**config.mk**
```make
export PLATFORM = asap7
export DESIGN_NAME = pic10_fetch
export DESIGN_NICKNAME = d
export VERILOG_FILES = /design/src/rtl/pic10_pkg.sv /design/src/rtl/pic10_stack.sv /design/src/rtl/pic10_fetch.sv
export SDC_FILE = /design/constraint.sdc
export NUM_CORES = 1
export LEC_CHECK = 0
export ABC_CLOCK_PERIOD_IN_PS = 219
export BUFFER_PORTS_ARGS = -buffer_cell BUFx4_ASAP7_75t_R
export CAP_MARGIN = 15
export CORE_UTILIZATION = 50
export CORNER = TC
export CTS_CLUSTER_SIZE = 40
export DETAILED_ROUTE_END_ITERATION = 7
export PLACE_DENSITY_LB_ADDON = 0.08
export SYNTH_ARGS = -nofsm -noshare
export SYNTH_HDL_FRONTEND = slang
export SYNTH_SLANG_ARGS = --single-unit
```
**constraint.sdc**
```tcl
# times in ps, capacitances in fF
create_clock -name clk -period 219 [get_ports clk]
set_clock_uncertainty 5 [all_clocks]
set_input_delay 32.85 -clock clk [delete_from_list [all_inputs] [get_ports clk]]
set_output_delay 32.85 -clock clk [all_outputs]
set_load 0.5 [all_outputs]
```
**src/rtl/pic10_pkg.sv**
```systemverilog
// Shared constants and types for the PIC10 fetch/sequencing slice.
// Optional stack checking is enabled by defining PIC10_STACK_CHECK_EN.
`timescale 1ns/1ps

package pic10_pkg;

  localparam int unsigned PC_WIDTH    = 8;
  localparam int unsigned STACK_DEPTH = 2;

  localparam logic [PC_WIDTH-1:0] RESET_VECTOR = 8'hFF;
  localparam logic [11:0]         NOP_WORD     = 12'h000;

  typedef enum logic [1:0] {
    Q1 = 2'd0,
    Q2 = 2'd1,
    Q3 = 2'd2,
    Q4 = 2'd3
  } q_phase_t;

endpackage

```
**src/rtl/pic10_stack.sv**
```systemverilog
// Two-level hardware call stack; pop has priority over push.
// With PIC10_STACK_CHECK_EN defined, tracks occupancy and flags overflow/underflow.
`timescale 1ns/1ps

module pic10_stack
  import pic10_pkg::*;
(
  input  logic                clk,
  input  logic                reset,
  input  logic                push,
  input  logic                pop,
  input  logic [PC_WIDTH-1:0] push_data,
  output logic [PC_WIDTH-1:0] top,
  output logic                stack_err
);

  logic [PC_WIDTH-1:0] level0;
  logic [PC_WIDTH-1:0] level1;

  // Pop leaves level1 in place, so an empty-stack return yields the stale entry.
  always_ff @(posedge clk) begin
    if (reset) begin
      level0 <= '0;
      level1 <= '0;
    end else if (pop) begin
      level0 <= level1;
    end else if (push) begin
      level1 <= level0;
      level0 <= push_data;
    end
  end

  assign top = level0;

`ifdef PIC10_STACK_CHECK_EN
  logic [1:0] depth;
  logic       err;

  always_ff @(posedge clk) begin
    if (reset) begin
      depth <= '0;
      err   <= 1'b0;
    end else if (pop) begin
      if (depth == '0) err <= 1'b1;
      else             depth <= depth - 2'd1;
    end else if (push) begin
      if (depth == 2'(STACK_DEPTH)) err <= 1'b1;
      else                          depth <= depth + 2'd1;
    end
  end

  assign stack_err = err;
`else
  assign stack_err = 1'b0;
`endif

endmodule

```
**src/rtl/pic10_fetch.sv**
```systemverilog
// PIC10 fetch stage: PC, Q1..Q4 phase sequencer, branch/call/return priority, IR load control.
// Define PIC10_STACK_CHECK_EN to enable stack overflow/underflow detection.
`timescale 1ns/1ps

module pic10_fetch
  import pic10_pkg::*;
(
  input  logic                clk,
  input  logic                reset,
  input  logic                hold,
  input  logic                goto_en,
  input  logic                call_en,
  input  logic                retlw_en,
  input  logic                skip_en,
  input  logic [PC_WIDTH-1:0] jump_addr,
  output logic [PC_WIDTH-1:0] prog_addr,
  output logic [1:0]          q_phase,
  output logic                load_ir_reg,
  output logic                ir_nop_sel,
  output logic                stack_err
);

  q_phase_t            phase;
  logic [PC_WIDTH-1:0] pc;
  logic [PC_WIDTH-1:0] pc_next;
  logic [PC_WIDTH-1:0] stack_top;
  logic                in_q4;
  logic                commit;
  logic                push;
  logic                pop;

  assign in_q4  = (phase == Q4);
  assign commit = in_q4 && !hold;

  // Priority retlw > call > goto > skip > sequential.
  always_comb begin
    pc_next    = pc + PC_WIDTH'(1);
    ir_nop_sel = 1'b0;
    if (in_q4) begin
      if (retlw_en) begin
        pc_next    = stack_top;
        ir_nop_sel = 1'b1;
      end else if (call_en || goto_en) begin
        pc_next    = jump_addr;
        ir_nop_sel = 1'b1;
      end else if (skip_en) begin
        ir_nop_sel = 1'b1;
      end
    end
  end

  assign pop  = commit && retlw_en;
  assign push = commit && call_en && !retlw_en;

  always_ff @(posedge clk) begin
    if (reset) begin
      phase <= Q1;
      pc    <= RESET_VECTOR;
    end else if (!hold) begin
      phase <= q_phase_t'(phase + 2'd1);
      if (in_q4) pc <= pc_next;
    end
  end

  pic10_stack u_stack (
    .clk       (clk),
    .reset     (reset),
    .push      (push),
    .pop       (pop),
    .push_data (pc),
    .top       (stack_top),
    .stack_err (stack_err)
  );

  assign prog_addr   = pc;
  assign q_phase     = phase;
  assign load_ir_reg = commit;

endmodule

```
# After elaboration in Yosys (flattened, before gate mapping)
# Cells that the tools add are included.
# op_classes
addsub	2
mul	0
n_div	0
order_cmp	0
eq_ne	1
shift	0
n_mux	8
n_bitwise	2
reduce_logical	10
# ops
cell	count
8-bit 2-to-1 mux	4
8-bit by 1-bit adder with 8-bit output, second input constant	1
1-bit logical AND	4
1-bit 2-to-1 mux	4
2-bit AND reduction	2
2-bit by 1-bit adder with 2-bit output, second input constant	1
2-bit == test, second input constant	1
1-bit zero test	2
1-bit inverter	2
2-bit nonzero test	1
1-bit logical OR	1
# totals
regBits	26
latch_bits	0
ram_bits	0
rom_bits	0
input_bits	15
out_inout_bits	13
memories	0

# Longest topological paths before layout
# Gate-level depths: netlist of run 1.
# logic_depth
word_depth	6
depth_mapped	5

# Hierarchy
# A second synthesis of run 1 with hierarchy kept.
# unflattened
hier_cells	156
area_unflattened_um2	21.258
# by_module_without_submodules
module	n_inst	cells_each	area_per_inst_um2
pic10_stack	1	75	11.591
pic10_fetch	1	81	9.667

# Worst setup path after synthesis of run 1
# Ideal clock, no wire load.
# synth_path
path_type	reg-to-reg
startpoint	reg phase[0], in the netlist q_phase[0]
endpoint	reg u_stack.level1[2]
setup_ps	20.1
arrival_time_ps	210.6
path_slack_ps	-16.8
stages_incl_launch_ff	6
period_less_slack_ps	235.8
path_cell_list	DFFHQNx1 OR4x1 OR2x2 BUFx6f NAND2x1 OA211x2
# synth_via
elab_chain_cells	5
elab_cells_between_ends	7
# synth_lines
element	line_no	text
start: declaration	pic10_fetch.sv:23	q_phase_t phase;
start signal: assignment	pic10_fetch.sv:60	phase <= q_phase_t'(phase + 2'd1);
2-bit == test *	pic10_fetch.sv:32	assign in_q4 = (phase == Q4);
1-bit logical AND *	pic10_fetch.sv:33	assign commit = in_q4 && !hold;
1-bit logical AND (on tied branches)	pic10_fetch.sv:53, pic10_fetch.sv:52	
1-bit logical AND or 1-bit inverter (tied branches)	--	
2-bit AND reduction (no line) *	--	
end signal: assignment	pic10_stack.sv:28	level1 <= level0;
end: declaration	pic10_stack.sv:18	logic [PC_WIDTH-1:0] level1;
# Mark *: on every way between the ends. The rest lies on a longest branch, timed or not.
# A chain may end at the register's enable or synchronous reset.

# Worst setup path after layout of run 1
# layout_path
startpoint	reg phase[1], in the netlist q_phase[1]
endpoint	reg pc[4], in the netlist prog_addr[4]
# layout_via
elab_chain_cells	2
# layout_lines
element	line_no	text
2-bit == test	pic10_fetch.sv:32	
2-bit AND reduction (no line)	--	
end signal: assignment	pic10_fetch.sv:61	if (in_q4) pc <= pc_next;
end: declaration	pic10_fetch.sv:24	logic [PC_WIDTH-1:0] pc;
# No other way between the ends.

==> results of run 1 <==
[worst min-delay path by stage]
stage,depth (start not counted),end,slack (ps)
finish,2,prog_addr[6],4
global route,2,prog_addr[6],3
CTS,2,prog_addr[6],4
detailed placement,1,u_stack.top[2],55
global placement,1,u_stack.top[3],54
floorplan,2,q_phase[0],44
[final cells by class]
class | instances | area (um^2)
fill | 207 | 11.1
multi-input combinational | 106 | 12.0
inverter | 20 | 0.919
tap | 46 | 1.34
clock buffer | 3 | 0.219
timing repair buffer | 59 | 6.28
sequential | 26 | 7.60
tie | 1 | 0.0437
clock inverter | 1 | 0.0729
[state kept, by name, indices dropped and copies added, names as in the netlist]
register        cells
u_stack.top         8
q_phase             2
u_stack.level1      8
prog_addr           8
[per-layer routing]
| layer | global-route usage [%] | vias to the layer above | share of wire, % | routed length [um] |
|---|---|---|---|---|
| M1 | - | 662 | - | - |
| M2 | 17.6 | 883 | 39 | 178 |
| M3 | 16.8 | 76 | 49 | 224 |
| M4 | 2.04 | 22 | 7.0 | 32 |
| M5 | 2.90 | 0 | 4.2 | 19 |
| M6 | 0 | 0 | 0 | 0 |
| M7 | 0 | - | 0 | 0 |
[cells by family (layout without fill, tap and decap cells)]
family	Yosys count	in the layout
other	1	1
AO/OA/AOI/OAI	43	43
buffers and inverters	29	83
flip-flops	26	26
XOR/XNOR	4	4
AND/OR/NAND/NOR	58	59
[cell usage in the layout (no fill, tap or decap), types with 3 or more instances in the layout]
cell type and instances:
AND3x1 13, OA211x2 7, AO21x1 15, BUFx4 24, INVx2 3, NOR2x1 4
INVx1 17, NAND2x1 10, DFFHQNx1 25, AOI211x1 3, OR2x2 6, BUFx3 24
OR3x1 8, BUFx2 4, OR4x1 3, AND2x2 3, OAI22x1 13, BUFx6f 7
[timing repair]
action / 4_1_cts / 5_1_grt
hold buffers: 1 / 0
setup endpoints to repair: 27 / 32
hold endpoints to repair: 2 / 0
pin swaps: 11 / 9
gates cloned: 2 / 0
resized for setup: 22 / 2
setup buffers: 8 / 9
[metrics by stage]
stage / total power [mW] / setup WS [ps] / instance area, um^2 / TNS, ps / util (%)
after CTS: 0.256 / -26.7 / 27.6 / -248 / 69.7
after global placement: 0.196 / -7.65 / 25.3 / -56.3 / 63.9
final: 0.258 / -19.8 / 28.4 / -353 / 71.9
after global routing: 0.263 / -27.7 / 28.4 / -550 / 71.9
after detailed placement: 0.196 / -10.7 / 25.3 / -114 / 63.9
after floorplan: 0.179 / -16.3 / 20.8 / -141 / -
[power breakdown]
group,switching (mW),total (mW),internal [mW]
logic,0.0223,0.0510,0.0286
registers,0.00245,0.146,0.143
clock network,0.0453,0.0616,0.0163
total,0.0700,0.258,0.188
[critical path: stages, from the launching register on]
cell	delay [ps]
DFFHQNx1	63
BUFx3	27
OR4x2	53
BUFx6f	23
NOR2x2	16
AND3x1	27
OR4x1	16
==> flow_summary_export.csv, run 1 <==
group,metric,value,unit
status,status,"complete, but fails checks",
status,violations,"negative setup slack",
route,avgViaCountPerCell,6.27,
cts,cts_max_level,1,
critical_path,reg2reg_from,"q_phase[1]",
logic_synthesis,synth_xor_area_share,3.24,%
logic_synthesis,synth_comb_area_leader,"simple AND/OR/NAND/NOR gates",
power_and_ir_drop,p_leak,33.1,nW
route,drc,0,
cts,cts_sinks,26,
finish,layoutNonFillerInstCount,262,
global_routing,grt_overflow,0,
cts,clkLatencyLatePin,52,ps
logic_synthesis,synthesis.instances,161,
placed_design,gp_congestion,0.500,
timing,worst_slack,-19.8,ps
timing,setup_violations,25,
min_path,hold_path.class,"in -> reg",
cts,cts_tree,"done",
logic_synthesis,synth.area.top_cells,"DFFHQNx1 (37%), OAI22x1 (9.2%), AO21x1 (6.3%), AND3x1 (5.9%), NAND2x1 (4.7%)",
route,firstDrtPassIters,3,
timing,slew_headroom,70.0,%
global_routing,grt_pass1_wl,712,um
placed_design,portBuffers,26,
logic_synthesis,synthMostInstantiatedCell,"DFFHQNx1",
global_routing,grt_pass1_vias,1582,
job,drv_cap,0,
finish,fin_nets,232,
finish,area.growth.synth_to_final,37.6,%
global_routing,grt_max_degree,16,
timing,grt_setup_unrepaired,"yes",
timing,finalCritPeriodShare,109,%
power_and_ir_drop,vdd_ir_drop_max,3.84,mV
route,wire_per_inst,1.73,um
timing,slew_viol_final,0,
critical_path,cp-endpoint,"prog_addr[4]",
floorplanning,rows,23,
logic_synthesis,ys_ff_latch,26,
route,drtIter0Drc,14,
timing,hold_viol,0,
critical_path,cp_max_fo,6,
floorplanning,design.core.area,39.6,um^2
logic_synthesis,synth_area_leader_cell,"DFFHQNx1",
placed_design,dp_hpwl,325,um
logic_synthesis,ys.flop_type,"DFFHQNx1",
logic_synthesis,synth_fa_ha_area_share,0,%
placed_design,placedCellCount,238,
critical_path,startpoint_type,"flip-flop",
logic_synthesis,synth_top_area_share,36.7,%
critical_path,timing.critical_path.from,"q_phase[1]",
timing,fin_crit,239,ps
critical_path,r2r-end,"prog_addr[4]",
cts,clk_pin_slew,48,ps
critical_path,ff2ff_setup_slack,-20,ps
logic_synthesis,yosys_warnings,1,
logic_synthesis,syn_area_per_cell,0.128,um^2
timing,hold_slack,4.01,ps
critical_path,endpoint_kind,"flip-flop",
critical_path,critical_path_arrival,277,ps
critical_path,cp.required,258,ps
logic_synthesis,synthSimpleGateAreaFrac,26.4,%
floorplanning,dieArea,71.1,um^2
route,drt.antenna.violating_nets,0,
logic_synthesis,async_flop_share,0,%
min_path,min_from,"jump_addr[6]",
finish,drive_above_1_share,45.4,%
critical_path,worst-r2r-cell-count,6,
logic_synthesis,synth.top_cells.by_count,"DFFHQNx1 (26), INVx1 (20), AO21x1 (15)",
critical_path,path_class,"reg -> reg",
logic_synthesis,synth_cell_type_count,27,
timing,fmax,4.19,GHz
logic_synthesis,ys_seq_area_share,36.7,%
power_and_ir_drop,power_per_cell_area,9080,nW/um^2
logic_synthesis,synth-compound-area-share,25.1,%
logic_synthesis,syn_nets,176,
route,drt-total-wl,454,um
floorplanning,ios,28,
logic_synthesis,netlist_area,20.7,um^2
floorplanning,die_x,8.43,um
floorplanning,initial_core_util,52.2,%
cts,cts.path.max_buffers,2,
finish,antenna-diode-count,0,
floorplanning,die_h,8.43,um
cts,cts-buffers-inserted,3,
timing,tightest_slew,95.9,ps
cts,clockRootBuffer,"BUFx2",
global_routing,global_route.usage.total,8.07,%
route,vias,1643,
Power figures use the tool's default switching activity.
==> inputs of run 2 (changes only) <==
--- a/config.mk
+++ b/config.mk
@@ -5,10 +5,13 @@
 export SDC_FILE = /design/constraint.sdc
 export NUM_CORES = 1
 export LEC_CHECK = 0
+export ABC_AREA = 1
 export ABC_CLOCK_PERIOD_IN_PS = 219
 export BUFFER_PORTS_ARGS = -buffer_cell BUFx4_ASAP7_75t_R
 export CAP_MARGIN = 15
-export CORE_UTILIZATION = 50
+export CORE_ASPECT_RATIO = 1.2
+export CORE_MARGIN = 1.5
+export CORE_UTILIZATION = 52
 export CORNER = TC
 export CTS_CLUSTER_SIZE = 40
 export DETAILED_ROUTE_END_ITERATION = 7
==> run 2 against run 1 <==
The flow still finishes with violations (negative setup slack). Non-clock buffer count grew 26. Routed wire length grew 11%. Register-to-register slack gained 9 ps. Area after synthesis grew 23%. Clock power grew 8.9%. Combinational power grew 23%. Power grew 6.2%. Utilization grew 5.5 points. Design area grew 25%. Global-route usage shrank 1.8 points. Sequential cell count is the same. Die area grew 41%. Highest routed layer unchanged.
==> flow_summary_export.csv, run 2 <==
group,metric,value,unit
logic_synthesis,ys_ff_latch,26,
cts,cts_tree,"done",
finish,area.growth.synth_to_final,40.5,%
logic_synthesis,syn_nets,226,
timing,setup_violations,17,
power_and_ir_drop,p_leak,41.7,nW
timing,tightest_slew,63.6,ps
logic_synthesis,synth.top_cells.by_count,"OAI21x1 (44), INVx1 (34), DFFHQNx1 (26)",
finish,filler_cell_count,227,
route,drt-total-wl,504,um
power_and_ir_drop,vdd_ir_drop_max,2.46,mV
cts,clkLatencyLatePin,52,ps
cts,cts-buffers-inserted,3,
timing,hold_viol,0,
floorplanning,ios,28,
cts,cts_sinks,26,
power_and_ir_drop,p_sw,0.0780,mW
critical_path,r2r-end,"u_stack.top[5]",
cts,clockRootBuffer,"BUFx2",
global_routing,grt_pass1_wl,823,um
placed_design,place_ws,-10.2,ps
finish,final_cell_mix,"OAI21x1 (44), BUFx3 (41), INVx1 (26), DFFHQNx1 (26), BUFx4 (22)",
route,drt.antenna.violating_nets,0,
critical_path,cp-endpoint,"ir_nop_sel",
finish,layoutNonFillerInstCount,346,
route,drc,0,
cts,cts.path.max_buffers,2,
finish,drive_above_1_share,46.6,%
power_and_ir_drop,power_per_cell_area,7690,nW/um^2
critical_path,endpoint_kind,"primary output",
logic_synthesis,synth_area_leader_cell,"DFFHQNx1",
finish,final_common_cell,"OAI21x1",
global_routing,grt_overflow,0,
critical_path,critical_path_arrival,194,ps
route,drtIter0Drc,15,
power_and_ir_drop,pwr-share-comb,22.8,%
placed_design,portBuffers,26,
floorplanning,design.core.area,46.1,um^2
floorplanning,die_h,10.7,um
logic_synthesis,synth.area.top_cells,"DFFHQNx1 (30%), OAI21x1 (20%), NOR2x1 (7.2%), AOI21x1 (6.0%), INVx1 (5.9%)",
global_routing,global_route.usage.total,6.29,%
min_path,hold_path.class,"in -> reg",
timing,finalCritPeriodShare,106,%
logic_synthesis,syn_area_per_cell,0.120,um^2
timing,fmax,4.31,GHz
timing,slew_headroom,80.1,%
global_routing,grt_pass1_vias,1876,
finish,fin_nets,308,
power_and_ir_drop,intPower,0.196,mW
job,drv_cap,0,
floorplanning,initial_core_util,55.1,%
route,vias,1954,
placed_design,placedCellCount,306,
finish,register_area,7.58,um^2
logic_synthesis,synth_top_area_share,29.9,%
power_and_ir_drop,p_seq_share,52.7,%
cts,cts_max_level,1,
critical_path,timing.critical_path.from,"q_phase[1]",
critical_path,startpoint_type,"flip-flop",
finish,multi_input_area,15.5,um^2
floorplanning,dieArea,99.9,um^2
finish,antenna-diode-count,0,
route,wire_per_inst,1.46,um
logic_synthesis,netlist_area,25.4,um^2
cts,clk_pin_slew,46,ps
status,violations,"negative setup slack",
placed_design,gp_congestion,0.520,
placed_design,dp_hpwl,385,um
critical_path,path_class,"reg -> out",
logic_synthesis,yosys_warnings,1,
logic_synthesis,synthMostInstantiatedCell,"OAI21x1",
route,firstDrtPassIters,2,
floorplanning,die_x,9.38,um
power_and_ir_drop,swShare,28.5,%
logic_synthesis,ys_seq_area_share,29.9,%
floorplanning,rows,27,
timing,grt_setup_unrepaired,"yes",
logic_synthesis,synthesis.instances,211,
critical_path,cp_max_fo,3,
timing,worst_slack,-12.8,ps
critical_path,cp.required,181,ps
timing,slew_viol_final,0,
status,status,"complete, but fails checks",
global_routing,grt_max_degree,15,
critical_path,ff2ff_setup_slack,-11,ps
logic_synthesis,synth_cell_type_count,26,
critical_path,worst-r2r-cell-count,8,
min_path,min_from,"hold",
logic_synthesis,ys.flop_type,"DFFHQNx1",
route,avgViaCountPerCell,5.65,
critical_path,reg2reg_from,"q_phase[0]",
logic_synthesis,async_flop_share,0,%
power_and_ir_drop,clkPwrFrac,24.5,%
timing,fin_crit,232,ps
==> run 2: cell count changes after synthesis, sizes merged, moves of 6 or more <==
cell | before | now
AO21 | 15 | 8
OR2 | 7 | 0
NOR2 | 6 | 29
OAI21 | 2 | 44
OA211 | 7 | 0
AND3 | 14 | 4
INV | 20 | 36
AND2 | 5 | 11
OAI22 | 13 | 0
AOI21 | 0 | 13
==> run 2: logic make-up after synthesis <==
logic type	after synthesis	synth area share, %
AO/OA/AOI/OAI	71	31.7
AND/OR/NAND/NOR	66	26.1
buffers and inverters	46	11.6
flip-flops	26	29.9
XOR/XNOR	1	0.632
other	1	0.172
==> run 2: routing by layer <==
layer	wire (um)	GRT usage [%]	part of all wire (%)
M3	262	13.9	52
M6	0	0	0
M4	25	1.30	5.0
M2	195	12.8	39
M5	20	2.18	4.0
M7	0	0	0
==> run 2: critical path, cell delays in order, from the launching register on <==
cell	delay [ps]
DFFHQNx1	64
BUFx3	26
INVx2	9
AND3x1	25
BUFx4f	18
==> run 2: through the flow <==
stage	power (mW)	hold slack, ps	cell area, um^2	setup TNS, ps	utilization [%]
4_1_cts	0.270	13.5	34.0	-119	73.8
3_3_place_gp	0.204	61.6	30.8	-80.6	66.9
5_1_grt	0.281	11.0	35.6	-265	77.4
6_report	0.274	12.7	35.6	-138	77.4
3_5_place_dp	0.204	62.0	30.8	-95.4	66.9
2_1_floorplan	0.186	36.4	25.5	-65.2	-
==> run 2: worst min-delay path by stage <==
stage / to / slack, ps / cells after the start
after floorplan: prog_addr[5] / 36 / 2
after global placement: prog_addr[5] / 62 / 3
after detailed placement: prog_addr[4] / 62 / 3
after CTS: q_phase[0] / 13 / 4
after global routing: prog_addr[1] / 11 / 4
final: q_phase[0] / 13 / 4
==> run 2: timing repair <==
item                                    4_1_cts  5_1_grt
hold buffers                                  4        0
endpoints found under the hold margin         4        0
cloned                                        4        0
endpoints found under the setup margin       29       34
gates resized for setup                      21       14
setup buffers                                14       14
pin swaps                                    18       10
==> run 2: power by group through the flow <==
stage                     Sequential [mW]  Clock (mW)  Combinational (mW)
after global routing                0.145      0.0713              0.0652
after floorplan                     0.152           0              0.0338
final                               0.145      0.0671              0.0625
after detailed placement            0.151           0              0.0531
after CTS                           0.145      0.0662              0.0596
after global placement              0.151           0              0.0524
==> run 2: area by class of cell <==
class | count | area share (%)
flip-flops and latches | 26 | 21.3
inverters | 36 | 4.91
repair buffers | 85 | 24.8
well taps | 54 | 4.42
clock buffers | 4 | 0.941
tie cells | 1 | 0.123
multi-input cells | 140 | 43.5
